## src/rtl/rst_seq_arty7.sv

```systemverilog
// Reset sequencer for the 25 MHz MMCM domain: waits for a stable lock, then releases peripheral and core resets in order.
// Latency: periphRstn_o rises LOCK_STABLE_CYCLES clocks after the first synchronised lock cycle; coreRstn_o follows STAGE_GAP_CYCLES later.
// Backpressure: none; softRstReq_i is a one-cycle request, honoured only in RUN. Optional cause register: define RST_SEQ_CAUSE_EN.
module rst_seq_arty7 #(
  parameter int SYNC_STAGES        = 2,
  parameter int LOCK_STABLE_CYCLES = 1024,
  parameter int STAGE_GAP_CYCLES   = 16,
  parameter int SOFT_RST_CYCLES    = 32
) (
  input  logic       clk25Mhz_i,
  input  logic       RESETn_i,
  input  logic       mmcmLocked_i,
  input  logic       softRstReq_i,
`ifdef RST_SEQ_CAUSE_EN
  input  logic       rstCauseClr_i,
  output logic [2:0] rstCause_o,
`endif
  output logic       periphRstn_o,
  output logic       coreRstn_o,
  output logic       seqDone_o
);

  localparam int CNT_MAX_AB = (LOCK_STABLE_CYCLES > STAGE_GAP_CYCLES) ? LOCK_STABLE_CYCLES : STAGE_GAP_CYCLES;
  localparam int CNT_MAX    = (CNT_MAX_AB > SOFT_RST_CYCLES) ? CNT_MAX_AB : SOFT_RST_CYCLES;
  localparam int CW         = $clog2(CNT_MAX + 1);

  localparam logic [CW-1:0] LOCK_LAST = CW'(LOCK_STABLE_CYCLES - 1);
  localparam logic [CW-1:0] GAP_LAST  = CW'(STAGE_GAP_CYCLES - 1);
  localparam logic [CW-1:0] SOFT_LAST = CW'(SOFT_RST_CYCLES - 1);

  typedef enum logic [2:0] {
    WAIT_LOCK,
    LOCK_STABLE,
    PERIPH_UP,
    RUN,
    SOFT_RST
  } state_t;

  logic [SYNC_STAGES-1:0] rst_sync;
  logic [SYNC_STAGES-1:0] lock_pipe;
  logic                   rst_n;
  logic                   lock_sync;
  state_t                 state;
  state_t                 state_nxt;
  logic [CW-1:0]          cnt;
  logic [CW-1:0]          cnt_nxt;
  logic                   periph_nxt;
  logic                   core_nxt;

  // Board reset: assert asynchronously, release after SYNC_STAGES clean edges.
  always_ff @(posedge clk25Mhz_i or negedge RESETn_i) begin
    if (!RESETn_i) rst_sync <= '0;
    else           rst_sync <= {rst_sync[SYNC_STAGES-2:0], 1'b1};
  end

  assign rst_n = rst_sync[SYNC_STAGES-1];

  // MMCM lock crosses into the clock domain; it only starts sampling once internal reset is released.
  always_ff @(posedge clk25Mhz_i or negedge rst_n) begin
    if (!rst_n) lock_pipe <= '0;
    else        lock_pipe <= {lock_pipe[SYNC_STAGES-2:0], mmcmLocked_i};
  end

  assign lock_sync = lock_pipe[SYNC_STAGES-1];

  // Next-state and counter; lock loss overrides every other event. The edge that first sees
  // lock counts as the first stable cycle, so LOCK_STABLE is entered with the count at one.
  always_comb begin
    state_nxt = state;
    cnt_nxt   = '0;
    if (state != WAIT_LOCK && !lock_sync) begin
      state_nxt = WAIT_LOCK;
    end else begin
      case (state)
        WAIT_LOCK: begin
          if (lock_sync) begin
            if (LOCK_STABLE_CYCLES == 1) begin
              state_nxt = PERIPH_UP;
            end else begin
              state_nxt = LOCK_STABLE;
              cnt_nxt   = CW'(1);
            end
          end
        end
        LOCK_STABLE: begin
          if (cnt == LOCK_LAST) state_nxt = PERIPH_UP;
          else                  cnt_nxt   = cnt + CW'(1);
        end
        PERIPH_UP: begin
          if (cnt == GAP_LAST) state_nxt = RUN;
          else                 cnt_nxt   = cnt + CW'(1);
        end
        RUN: begin
          if (softRstReq_i) state_nxt = SOFT_RST;
        end
        SOFT_RST: begin
          if (cnt == SOFT_LAST) state_nxt = RUN;
          else                  cnt_nxt   = cnt + CW'(1);
        end
        default: state_nxt = WAIT_LOCK;
      endcase
    end
    periph_nxt = (state_nxt == PERIPH_UP) || (state_nxt == RUN) || (state_nxt == SOFT_RST);
    core_nxt   = (state_nxt == RUN);
  end

  // State, counter and registered reset outputs; core release always implies peripheral release.
  always_ff @(posedge clk25Mhz_i or negedge rst_n) begin
    if (!rst_n) begin
      state        <= WAIT_LOCK;
      cnt          <= '0;
      periphRstn_o <= 1'b0;
      coreRstn_o   <= 1'b0;
      seqDone_o    <= 1'b0;
    end else begin
      state        <= state_nxt;
      cnt          <= cnt_nxt;
      periphRstn_o <= periph_nxt;
      coreRstn_o   <= core_nxt;
      seqDone_o    <= core_nxt;
    end
  end

`ifdef RST_SEQ_CAUSE_EN
  logic loss_evt;
  logic soft_evt;

  assign loss_evt = (state != WAIT_LOCK) && !lock_sync;
  assign soft_evt = (state == RUN) && lock_sync && softRstReq_i;

  // Sticky cause flags: board reset is implied by the reset value; a same-cycle set beats a clear.
  always_ff @(posedge clk25Mhz_i or negedge rst_n) begin
    if (!rst_n) rstCause_o <= 3'b001;
    else        rstCause_o <= (rstCauseClr_i ? 3'b000 : rstCause_o) | {soft_evt, loss_evt, 1'b0};
  end
`endif

endmodule

```

## config.mk

```make
export PLATFORM = asap7
export DESIGN_NAME = rst_seq_arty7
export DESIGN_NICKNAME = d
export VERILOG_FILES = /design/src/rtl/rst_seq_arty7.sv
export SDC_FILE = /design/constraint.sdc
export NUM_CORES = 1
export LEC_CHECK = 0
export BUFFER_PORTS_ARGS = -buffer_cell BUFx2_ASAP7_75t_R
export CAP_MARGIN = 30
export CORE_MARGIN = 1
export CORE_UTILIZATION = 35
export CORNER = TC
export DETAILED_ROUTE_END_ITERATION = 10
export HOLD_SLACK_MARGIN = 15.0
export SYNTH_ARGS = -nofsm -noshare
export SYNTH_HDL_FRONTEND = slang
export SYNTH_SLANG_ARGS = --single-unit
```

## constraint.sdc

```tcl
# times in ps, capacitances in fF
create_clock -name clk25Mhz_i -period 370 [get_ports clk25Mhz_i]
set_clock_uncertainty 10 [all_clocks]
set_input_delay 92.5 -clock clk25Mhz_i [delete_from_list [all_inputs] [get_ports clk25Mhz_i]]
set_output_delay 92.5 -clock clk25Mhz_i [all_outputs]
set_load 2 [all_outputs]
```

## Yosys cells after proc, flatten, opt, wreduce, memory -nomap -nowiden

Index checks and enable logic that the tools add are counted.

- Bits in registers: 20
- Logic and storage cells: 36

- Add/subtract/negate cells: 1
- Eq/ne operators: 10
- Muxes and demuxes: 13
- Reductions and logical operators: 6

Operators by type and width:

| kind | number |
|---|---|
| 11-bit two-way mux | 4 |
| 11-bit case mux with 4 select lines | 1 |
| 3-bit two-way mux | 6 |
| 3-bit case mux with 5 select lines | 1 |
| 3-bit by 2-bit equality test with 1-bit output, second input constant | 4 |
| 11-bit by 1-bit adder with 11-bit output, second input constant | 1 |
| 11-bit by 10-bit equality test with 1-bit output, second input constant | 1 |
| 11-bit by 4-bit equality test with 1-bit output, second input constant | 1 |
| 11-bit by 5-bit equality test with 1-bit output, second input constant | 1 |
| 3-bit equality test, second input constant | 2 |
| 3-bit by 1-bit equality test with 1-bit output, second input constant | 1 |
| 3-bit zero test | 1 |
| 3-bit nonzero test | 1 |
| 1-bit logical OR | 2 |
| 1-bit logical AND | 1 |
| 1-bit zero test | 1 |
| 1-bit two-way mux | 1 |

## Logic depth before layout (Yosys ltp)

Gate-level depths: netlist of the first run.

- Depth in word-level cells: 7
- Mapped depth: 7
- Depth with buffers taken out: 5

## Worst setup path before layout of the first run

OpenSTA, ideal clock, no wires.

- Path kind: register -> register
- From: register cnt[0]
- To: register cnt[7]
- Setup time: 8.5 ps
- Arrival time: 301.9 ps
- Required time: 351.5 ps
- Slack: 49.6 ps
- Cell stages (with the launch flop): 8
- Path buffers: 2
- Clock period less this slack: 320.4 ps
- Cell sequence: DFFASRHQNx1 > BUFx6f > OR5x1 > BUFx6f > OR5x1 > NAND2x1 > OAI22x1 > OA211x2

- Longest elaborated chain between the ends: 4
- Elaborated cells between the ends (all ways): 9
- Those cells by class: add/sub (1); eq/ne (3); mux (5)

RTL lines:

| element | RTL line | text |
|---|---|---|
| start: declaration | 45 | `logic [CW-1:0] cnt;` |
| start signal: assignment | 117 | `cnt <= cnt_nxt;` |
| 11-bit by 1-bit adder with 11-bit output (tied with other cells) | 87, 91, 98 |  |
| 11-bit two-way mux (on tied branches) | 97, 86, 90 |  |
| 11-bit case mux with 4 select lines * | 74 | `case (state)` |
| 11-bit two-way mux * | 71 | `if (state != WAIT_LOCK && !lock_sync) begin` |
| via cnt_nxt[7] | 46 | `logic [CW-1:0] cnt_nxt;` |

The timed path passes the listed nets; every way through them passes the cells marked *.

## Final worst setup path of the first run

- From: register cnt[1]
- To: register cnt[7]

The elaborated chain is that of the path after synthesis.

==> out/results.md, run 1 <==
| Result | Reported |
|:---|:---|
| Unrepaired setup endpoints after global routing | no |
| Maximum clock insertion buffer count | 2 |
| Quantity of hold-fixing buffers added after cts | 0 |
| CTS Buf Count | 3 |
| Pre-CTS setup slack | 59.9 ps |
| Internal | 0.0758 mW |
| Tightest Pin Transition | 151 ps |
| Tot GR Track Use | 0.0421 |
| Hold WC Path Type | primary input to asynchronous set/reset pin |
| Resize count post-CTS | 0 |
| Startpoint kind of the worst setup timing path | register |
| Pins over their slew limit | 0 |
| Share of layout cells above drive strength 1 | 0.212 |
| Most frequent cells in the layout | TIEHIx1_ASAP7_75t_R, DFFASRHQNx1_ASAP7_75t_R, NAND2x1_ASAP7_75t_R |
| Headroom to the max-slew limit | 0.528 |
| Hold Violations, Final | 0 |
| # nets final | 143 |
| Root buf cell | BUFx2_ASAP7_75t_R |
| Largest cells by area after synthesis | DFFASRHQNx1_ASAP7_75t_R, NAND2x1_ASAP7_75t_R, OR3x1_ASAP7_75t_R |
| Initial Utilization | 0.368 |
| Number of antenna-violating nets in the routed design | 0 |
| Detailed Place HPWL | 193 um |
| Post-route setup slack | 57.3 ps |
| Slowest cell delay on critical path | 84 ps |
| Required time of the critical path | 405 ps |
| Antenna diode count | 0 |
| Drt wl/cell | 1.33 um |
| Netlist cell types | 27 |
| Cell area power density | 6950 mW/mm^2 |
| Total gr overflow | 0 |
| Final critical-path required period | 313 ps |
| Die width | 8.75 um |
| Crit-path slowest cell | DFFASRHQNx1_ASAP7_75t_R |
| Clock Power Share | 0.206 |
| Reg2Reg Setup Slack | 57 ps |
| Number of core rows | 24 |
| Post-route insts no fill | 185 |
| Area leader, netlist | DFFASRHQNx1_ASAP7_75t_R |
| Count of vias placed by the detailed router | 1049 |
| Count of endpoints failing setup in the final report | 0 |
| Avg Inst Size Synth | 0.144 um^2 |
| Fin Setup TNS | 0 ps |
| Via count of the first global-routing pass | 981 |
| FF+latch count, synth | 20 |
| Wirelength, routed | 246 um |
| Largest fanout on the critical path | 10 |
| Proportion of power drawn by flip-flops and latches | 0.451 |
| Fraction of the core area covered by cells at the end of the flow | 0.427 |
| Routability cong. | 0.487 |
| Switching power total | 0.0531 mW |
| Kind of capture point of the worst setup path | register |
| Clock Pin Slew Worst Setup and Hold Paths | 32 ps |
| Cells along the critical path | OR5x1 -> OR5x1 -> NAND2x1 -> OAI22x1 -> OA211x2 |
| Post-CTS setup buffers | 0 |
| Count of input and output buffers | 6 |
| # Max-Cap Violations | 0 |
| Type of the setup path with the least slack | register to register |
| Final worst-path cycle share | 0.845 |
| Post-synthesis to final-layout area growth | 16.3% |
| Post-Syn Instances | 111 |
| First-pass detailed-route iteration total | 2 |
| DRC violation count after routing | 0 |
| Maximum number of pins on one net before global-route repair | 19 |
| VDD IR-drop max | 1.25 mV |
| Critical Path AT | 348 ps |
| Proportion of power drawn by combinational gates | 0.343 |
| Number of DRC markers after the initial detailed-route iteration | 27 |
| Switch share | 0.412 |
| Leakage power | 12.0 nW |
| Warnings from Yosys | 1 |
| CTS tree | done |
| Number of primary I/O pins | 7 |
| Core outline area | 43.4 um^2 |
| Most common cell after layout, fill and taps aside | TIEHIx1_ASAP7_75t_R |
| Number of sinks handled by clock tree synthesis | 20 |
| Max H-tree Level | 1 |
| Fraction of synthesized cell area taken by the top area cell type | 0.475 |
| Clock insertion delay at the later pin of the skew report | 46 ps |
| Part of the Yosys area used for sequential elements | 0.475 |
| Routed via count divided by cell count | 5.67 |
| Number of placed instances, taps included | 182 |
| First-pass GRT wire length | 412 um |
| Fmax | 3200 MHz |
| Outcome | completed |
| Total standard cell area after synthesis | 16.0 um^2 |
| Area enclosed by the die boundary | 76.6 um^2 |
| Overall die height | 8.75 um |
| Critical Path Most Common Cell | OR5x1_ASAP7_75t_R |
==> synthesized netlist by cell type <==
cell type                count
AND2x2_ASAP7_75t_R           6
AND3x1_ASAP7_75t_R           4
AND3x2_ASAP7_75t_R           3
AND4x1_ASAP7_75t_R           1
AND5x1_ASAP7_75t_R           1
AO21x1_ASAP7_75t_R           4
AO22x1_ASAP7_75t_R           1
AO32x1_ASAP7_75t_R           3
BUFx2_ASAP7_75t_R            3
BUFx6f_ASAP7_75t_R           2
DFFASRHQNx1_ASAP7_75t_R     20
INVx1_ASAP7_75t_R           14
MAJx2_ASAP7_75t_R            1
NAND2x1_ASAP7_75t_R         15
NOR2x1_ASAP7_75t_R           4
NOR3x1_ASAP7_75t_R           2
OA211x2_ASAP7_75t_R          3
OA21x2_ASAP7_75t_R           1
OAI21x1_ASAP7_75t_R          4
OAI22x1_ASAP7_75t_R          1
OR2x2_ASAP7_75t_R            1
OR3x1_ASAP7_75t_R            9
OR4x1_ASAP7_75t_R            2
OR5x1_ASAP7_75t_R            2
TIEHIx1_ASAP7_75t_R          1
XNOR2x2_ASAP7_75t_R          1
XOR2x2_ASAP7_75t_R           2
==> worst max-delay path, delay by kind of cell (launching register included) <==
| kind | cells | cell delay, ps |
|---|---|---|
| flops | 1 | 84 |
| simple gates | 3 | 136 |
| compound gates | 2 | 80 |
==> flip-flops by register name, indices dropped and copies added (netlist names) <==
signal and count:
periphRstn_o 1, lock_pipe 2, rst_sync 2, seqDone_o 1, cnt 11, state 3
==> power groups by stage <==
stage / combinational, mW / sequential, mW / clock, mW
floorplan: 0.0457 / 0.0548 / 0
global placement: 0.0435 / 0.0595 / 0
detailed placement: 0.0440 / 0.0596 / 0
CTS: 0.0441 / 0.0581 / 0.0277
global route: 0.0462 / 0.0586 / 0.0289
finish: 0.0442 / 0.0581 / 0.0266
==> layout make-up <==
| type | instances | area, um^2 |
|---|---|---|
| Timing Repair Buffer | 8 | 0.612 |
| Tap cell | 48 | 1.40 |
| Tie cell | 21 | 0.919 |
| Clock buffer | 3 | 0.219 |
| Multi-Input combinational cell | 71 | 7.20 |
| Fill cell | 238 | 24.8 |
| Inverter | 14 | 0.612 |
| Sequential cell | 20 | 7.58 |
==> path summary, 6_finish.rpt <==
kind,startpoint,to,depth (start not counted)
max reg2reg,cnt[1]$_DFF_PN0_,cnt[7]$_DFF_PN0_,5
min in group clk25Mhz_i,mmcmLocked_i,lock_pipe[0]$_DFF_PN0_,1
min,RESETn_i,rst_sync[0]$_DFF_PN0_,1
max,cnt[1]$_DFF_PN0_,cnt[7]$_DFF_PN0_,5
min reg2reg,lock_pipe[0]$_DFF_PN0_,lock_pipe[1]$_DFF_PN0_,1
max in group asynchronous,rst_sync[1]$_DFF_PN0_,cnt[8]$_DFF_PN0_,1
==> metrics by stage <==
| stage | hold WS, ps | power (mW) | area (um^2) |
|---|---|---|---|
| 2_1_floorplan | 36.6 | 0.100 | 16.8 |
| 3_3_place_gp | 37.1 | 0.103 | 18.3 |
| 3_5_place_dp | 37.9 | 0.104 | 18.3 |
| 4_1_cts | 18.5 | 0.130 | 18.5 |
| 5_1_grt | 16.4 | 0.134 | 18.5 |
| 6_report | 19.5 | 0.129 | 18.5 |
==> per-layer routing <==
metal	vias to the layer above	GRT usage	wire (um)
M5	0	0.0191	7
M3	46	0.0887	131
M6	0	0	0
M4	10	0.00965	13
M2	587	0.0870	94
M7	-	0	0
M1	406	-	-
==> cell families (layout without fill, tap and decap cells) <==
| group | Yosys count | count (layout) | synth area share |
|---|---|---|---|
| AO/OA/AOI/OAI | 17 | 17 | 0.119 |
| XOR/XNOR | 3 | 3 | 0.0302 |
| adder cells (fa/ha/maj) | 1 | 1 | 0.00823 |
| buffers and inverters | 19 | 25 | 0.0704 |
| flip-flops | 20 | 20 | 0.475 |
| other | 1 | 21 | 0.00274 |
| AND/OR/NAND/NOR | 50 | 50 | 0.294 |
No activity file was read; power rests on OpenSTA's default activity.
==> run 2: changes to the inputs <==
clock period = 250 ps   (was 370 ps; I/O delays follow)
==> out/results.md, run 2 (synthesis gave the netlist of run 1 again) <==
| Result | Reported |
|:---|:---|
| Startpoint kind of the worst setup timing path | register |
| Cells along the critical path | OR5x1 -> BUFx3 -> OR3x1 -> OR2x2 -> XNOR2x2 -> AND2x2 |
| Type of the setup path with the least slack | register to register |
| Headroom to the max-slew limit | 0.541 |
| Max H-tree Level | 1 |
| First-pass detailed-route iteration total | 2 |
| Count of vias placed by the detailed router | 1149 |
| Core outline area | 43.4 um^2 |
| Fraction of the core area covered by cells at the end of the flow | 0.499 |
| Top reg by flops | cnt |
| Fin Setup TNS | -423 ps |
| # Max-Cap Violations | 0 |
| Cell area power density | 10400 mW/mm^2 |
| Unrepaired setup endpoints after global routing | yes |
| Antenna diode count | 0 |
| Number of flip-flops under the largest register name | 11 |
| VDD IR-drop max | 1.95 mV |
| Root buf cell | BUFx2_ASAP7_75t_R |
| Count of endpoints failing setup in the final report | 15 |
| Critical Path AT | 314 ps |
| Drt wl/cell | 1.24 um |
| Via count of the first global-routing pass | 1112 |
| RR Startpoint | cnt[1]$_DFF_PN0_ |
| Clock Pin Slew Worst Setup and Hold Paths | 36 ps |
| Clock insertion delay at the later pin of the skew report | 47 ps |
| Total gr overflow | 0 |
| Required time of the critical path | 272 ps |
| Number of sinks handled by clock tree synthesis | 20 |
| Hold WC Path Type | primary input to asynchronous set/reset pin |
| Most frequent cells in the layout | BUFx3_ASAP7_75t_R, TIEHIx1_ASAP7_75t_R, DFFASRHQNx1_ASAP7_75t_R |
| Tightest Pin Transition | 147 ps |
| Die width | 8.75 um |
| DRC violation count after routing | 0 |
| Outcome | finished with violations |
| Number of DRC markers after the initial detailed-route iteration | 19 |
| Detailed Place HPWL | 222 um |
| Routed via count divided by cell count | 5.22 |
| Pins over their slew limit | 0 |
| Failing checks | setup timing |
| Number of core rows | 24 |
| Worst-case reg-to-reg path depth | 6 |
| Area enclosed by the die boundary | 76.6 um^2 |
| Leakage power | 18.1 nW |
| Number of filler instances in the final layout | 247 |
| Maximum number of pins on one net before global-route repair | 19 |
| Total design power | 0.224 mW |
| Final critical-path required period | 292 ps |
| Final worst-path cycle share | 1.17 |
| # nets final | 177 |
| Reg2reg end | cnt[10]$_DFF_PN0_ |
| Number of antenna-violating nets in the routed design | 0 |
| Slowest cell delay on critical path | 76 ps |
| Hold Violations, Final | 0 |
| CTS Buf Count | 3 |
| Routability cong. | 0.501 |
| Maximum clock insertion buffer count | 2 |
| Largest fanout on the critical path | 3 |
| Post-synthesis to final-layout area growth | 35.7% |
| Overall die height | 8.75 um |
| Number of primary I/O pins | 7 |
| Tot GR Track Use | 0.0458 |
| Most common cell after layout, fill and taps aside | BUFx3_ASAP7_75t_R |
| Post-route setup slack | -41.9 ps |
| Registers with the highest flip-flop counts | cnt: 11 flops, state: 3 flops |
| Crit-path slowest cell | DFFASRHQNx1_ASAP7_75t_R |
| CTS tree | done |
| Wirelength, routed | 272 um |
| Fmax | 3430 MHz |
| Kind of capture point of the worst setup path | register |
| Initial Utilization | 0.368 |
| Count of input and output buffers | 6 |
| Reg2Reg Setup Slack | -42 ps |
| Share of layout cells above drive strength 1 | 0.372 |
| First-pass GRT wire length | 453 um |
## run 2: cell types whose count changed in the layout (fill, tap and decap cells not counted), sizes merged
| cell | previous run | this run |
|---|---|---|
| INV | 14 | 15 |
| BUF | 11 | 45 |
## run 2: layout make-up
class / instances / area [um^2] / area share
multi-input cells: 71 / 7.26 / 0.335
clock inverters: 1 / 0.0729 / 0.00337
inverters: 14 / 0.612 / 0.0283
repair buffers: 42 / 3.59 / 0.166
tie cells: 21 / 0.919 / 0.0424
well taps: 48 / 1.40 / 0.0646
flip-flops and latches: 20 / 7.58 / 0.350
clock buffers: 3 / 0.219 / 0.0101
## run 2: per-layer routing
layer  track usage  share of wire  wire length [um]  up-vias
M1               -              -                 -      475
M2          0.0884           0.40               108      642
M3           0.104           0.55               149       26
M4          0.0118          0.029                 8        6
M5          0.0168          0.018                 5        0
M6               0              0                 0        0
M7               0              0                 0        -
## run 2: worst max-delay path by stage
| stage | startpoint | end | slack, ps | depth (start not counted) |
|---|---|---|---|---|
| floorplan | cnt[1]$_DFF_PN0_ | cnt[7]$_DFF_PN0_ | -66 | 6 |
| global placement | cnt[2]$_DFF_PN0_ | cnt[10]$_DFF_PN0_ | -39 | 6 |
| detailed placement | cnt[2]$_DFF_PN0_ | cnt[5]$_DFF_PN0_ | -43 | 6 |
| CTS | cnt[0]$_DFF_PN0_ | cnt[5]$_DFF_PN0_ | -42 | 6 |
| global route | cnt[0]$_DFF_PN0_ | cnt[4]$_DFF_PN0_ | -47 | 6 |
| finish | cnt[1]$_DFF_PN0_ | cnt[10]$_DFF_PN0_ | -42 | 6 |
## run 2: metrics by stage
stage	cells	worst slack, ps	cell area, um^2	hold slack, ps
floorplan	131	-66.2	16.8	31.3
global placement	209	-39.2	20.7	37.2
detailed placement	209	-42.8	20.7	37.8
CTS	219	-42.3	21.6	15.6
global route	220	-46.7	21.7	15.1
finish	220	-41.9	21.7	17.8
## run 2: power breakdown
| part | total (mW) | internal (mW) | switching (mW) |
|---|---|---|---|
| sequential | 0.0788 | 0.0719 | 0.00685 |
| combinational | 0.101 | 0.0496 | 0.0515 |
| clock | 0.0446 | 0.0142 | 0.0305 |
## run 2: repair_timing
action | CTS | global route
gates resized for setup | 1 | 0
setup buffers | 2 | 1
endpoints found under the setup margin | 15 | 15
hold buffers | 4 | 0
endpoints found under the hold margin | 3 | 0
pin swaps | 15 | 17
## run 2: worst max-delay path, delay by kind of cell (launching register included)
kind | cells | cell delay, ps
and+or+nand+nor | 4 | 138
xor gates and xnor gates | 1 | 28
DFF | 1 | 76
buffers and inverters | 1 | 24
==> run 3: changes to the inputs <==
CORE_UTILIZATION = 50   (was 35)
PLACE_DENSITY = 0.72   (was unset)
==> out/results.md, run 3 (synthesis gave the netlist of run 1 again) <==
| Result | Reported |
|:---|:---|
| Total gr overflow | 0 |
| Die width | 7.65 um |
| Clock insertion delay at the later pin of the skew report | 48 ps |
| Core outline area | 30.3 um^2 |
| CTS tree | done |
| Startpoint kind of the worst setup timing path | register |
| Tot GR Track Use | 0.0703 |
| Reg2Reg Setup Slack | -30 ps |
| Pins over their slew limit | 0 |
| Routability cong. | 0.493 |
| Maximum clock insertion buffer count | 2 |
| Outcome | finished with violations |
| Number of core rows | 20 |
| Switch share | 0.391 |
| Number of flip-flops under the largest register name | 11 |
| Total design power | 0.244 mW |
| Via count of the first global-routing pass | 1173 |
| Cell area power density | 11000 mW/mm^2 |
| Routed via count divided by cell count | 5.79 |
| DP Area | 20.6 um^2 |
| Leakage power | 19.2 nW |
| Tightest Pin Transition | 151 ps |
| Largest fanout on the critical path | 4 |
| DRC violation count after routing | 0 |
| Critical Path AT | 303 ps |
| Post-synthesis to final-layout area growth | 39.0% |
| Hold Violations, Final | 0 |
| Drt wl/cell | 1.49 um |
| Kind of capture point of the worst setup path | register |
| Count of vias placed by the detailed router | 1268 |
| Most common cell after layout, fill and taps aside | BUFx3_ASAP7_75t_R |
| Detailed Place HPWL | 244 um |
| Count of input and output buffers | 6 |
| Maximum number of pins on one net before global-route repair | 19 |
| M2 wire length | 120 um |
| Unrepaired setup endpoints after global routing | yes |
| Switching power total | 0.0952 mW |
| Clock Power Share | 0.185 |
| Headroom to the max-slew limit | 0.528 |
| Antenna diode count | 0 |
| Number of sinks handled by clock tree synthesis | 20 |
| Number of placed instances, taps included | 201 |
| Proportion of power drawn by combinational gates | 0.493 |
| Top reg by flops | cnt |
| Wire length on M4 | 20 um |
| Fmax | 3570 MHz |
| Max H-tree Level | 1 |
| Wirelength, routed | 327 um |
| Hold WC Path Type | primary input to register |
| Clock Pin Slew Worst Setup and Hold Paths | 39 ps |
| Post-route setup slack | -29.8 ps |
| Overall die height | 7.65 um |
| Number of primary I/O pins | 7 |
| Share of layout cells above drive strength 1 | 0.402 |
| Internal | 0.148 mW |
| # nets final | 184 |
| Final critical-path required period | 280 ps |
| First-pass detailed-route iteration total | 2 |
| First-pass GRT wire length | 520 um |
| Number of DRC markers after the initial detailed-route iteration | 8 |
| Required time of the critical path | 273 ps |
| Area of all placed cells without fillers | 22.2 um^2 |
| Area enclosed by the die boundary | 58.5 um^2 |
| Type of the setup path with the least slack | register to register |
| Count of endpoints failing setup in the final report | 15 |
| WL M3 | 178 um |
| Post-route insts no fill | 219 |
| Pre-CTS setup slack | -40.8 ps |
| Most frequent cells in the layout | BUFx3_ASAP7_75t_R, TIEHIx1_ASAP7_75t_R, DFFASRHQNx1_ASAP7_75t_R |
| Final worst-path cycle share | 1.12 |
| Number of antenna-violating nets in the routed design | 0 |
| # Max-Cap Violations | 0 |
| VDD IR-drop max | 5.92 mV |
| CTS Buf Count | 3 |
| Registers with the highest flip-flop counts | cnt: 11 flops, state: 3 flops |
| Root buf cell | BUFx2_ASAP7_75t_R |
| Failing checks | setup timing |
| Proportion of power drawn by flip-flops and latches | 0.322 |
| Initial Utilization | 0.526 |
run 3: cell count changes in the layout (fill, tap and decap cells not counted):
cell,before,now
BUFx3_ASAP7_75t_R,31,36
AND2x2_ASAP7_75t_R,5,6
AND2x4_ASAP7_75t_R,1,0
AND3x2_ASAP7_75t_R,3,2
AND3x4_ASAP7_75t_R,0,1
BUFx2_ASAP7_75t_R,13,14
BUFx6f_ASAP7_75t_R,1,2
NAND2x1_ASAP7_75t_R,15,14
NAND2x2_ASAP7_75t_R,0,1
run 3: power groups by stage:
stage,clock [mW],combinational (mW),sequential [mW]
after floorplan,0,0.0679,0.0811
after global placement,0,0.0979,0.0823
after detailed placement,0,0.0993,0.0827
after CTS,0.0456,0.105,0.0794
after global routing,0.0477,0.125,0.0791
final,0.0450,0.120,0.0785
run 3: repair_timing:
action,CTS,global route
resized for setup,0,3
pin swaps,7,10
setup endpoints to repair,15,15
cloned,0,1
hold buffers,4,1
setup buffers,4,4
hold endpoints to repair,3,1
run 3: area by class of cell:
cell class              count  area [um^2]
multi-input cells          71         7.36
flip-flops and latches     20         7.58
repair buffers             49         4.24
tie cells                  21        0.919
well taps                  40         1.17
fillers                   165         8.15
clock buffers               3        0.219
clock inverters             1       0.0729
inverters                  14        0.612
run 3: final timing paths:
| check | start | to | depth (start not counted) |
|---|---|---|---|
| max | cnt[0]$_DFF_PN0_ | cnt[6]$_DFF_PN0_ | 7 |
| min | mmcmLocked_i | lock_pipe[0]$_DFF_PN0_ | 3 |
| max reg2reg | cnt[0]$_DFF_PN0_ | cnt[6]$_DFF_PN0_ | 7 |
| min reg2reg | lock_pipe[0]$_DFF_PN0_ | lock_pipe[1]$_DFF_PN0_ | 1 |
| max in group asynchronous | rst_sync[1]$_DFF_PN0_ | cnt[10]$_DFF_PN0_ | 1 |
| min in group asynchronous | RESETn_i | rst_sync[1]$_DFF_PN0_ | 4 |
run 3: worst max-delay path, stage by stage (launching register included):
cell and delay, ps:
DFFASRHQNx1_ASAP7_75t_R 74, BUFx3_ASAP7_75t_R 27, NOR3x1_ASAP7_75t_R 14, AND5x1_ASAP7_75t_R 26
OA211x2_ASAP7_75t_R 37, OAI22x1_ASAP7_75t_R 24, BUFx3_ASAP7_75t_R 28, AND3x1_ASAP7_75t_R 24
run 3: stage by stage:
stage | setup TNS, ps | hold slack [ps] | util
after floorplan | -629 | 31.3 | -
after global placement | -396 | 37.1 | 0.678
after detailed placement | -435 | 38.0 | 0.678
after CTS | -441 | 17.3 | 0.709
after global routing | -442 | 28.7 | 0.731
final | -366 | 31.0 | 0.731
run 3: metal layers:
layer / GRT usage / up-vias / share of wire
M7: 0 / - / 0
M6: 0 / 0 / 0
M5: 0.0238 / 0 / 0.021
M4: 0.0141 / 7 / 0.061
M3: 0.160 / 67 / 0.54
M2: 0.142 / 705 / 0.37
M1: - / 489 / -
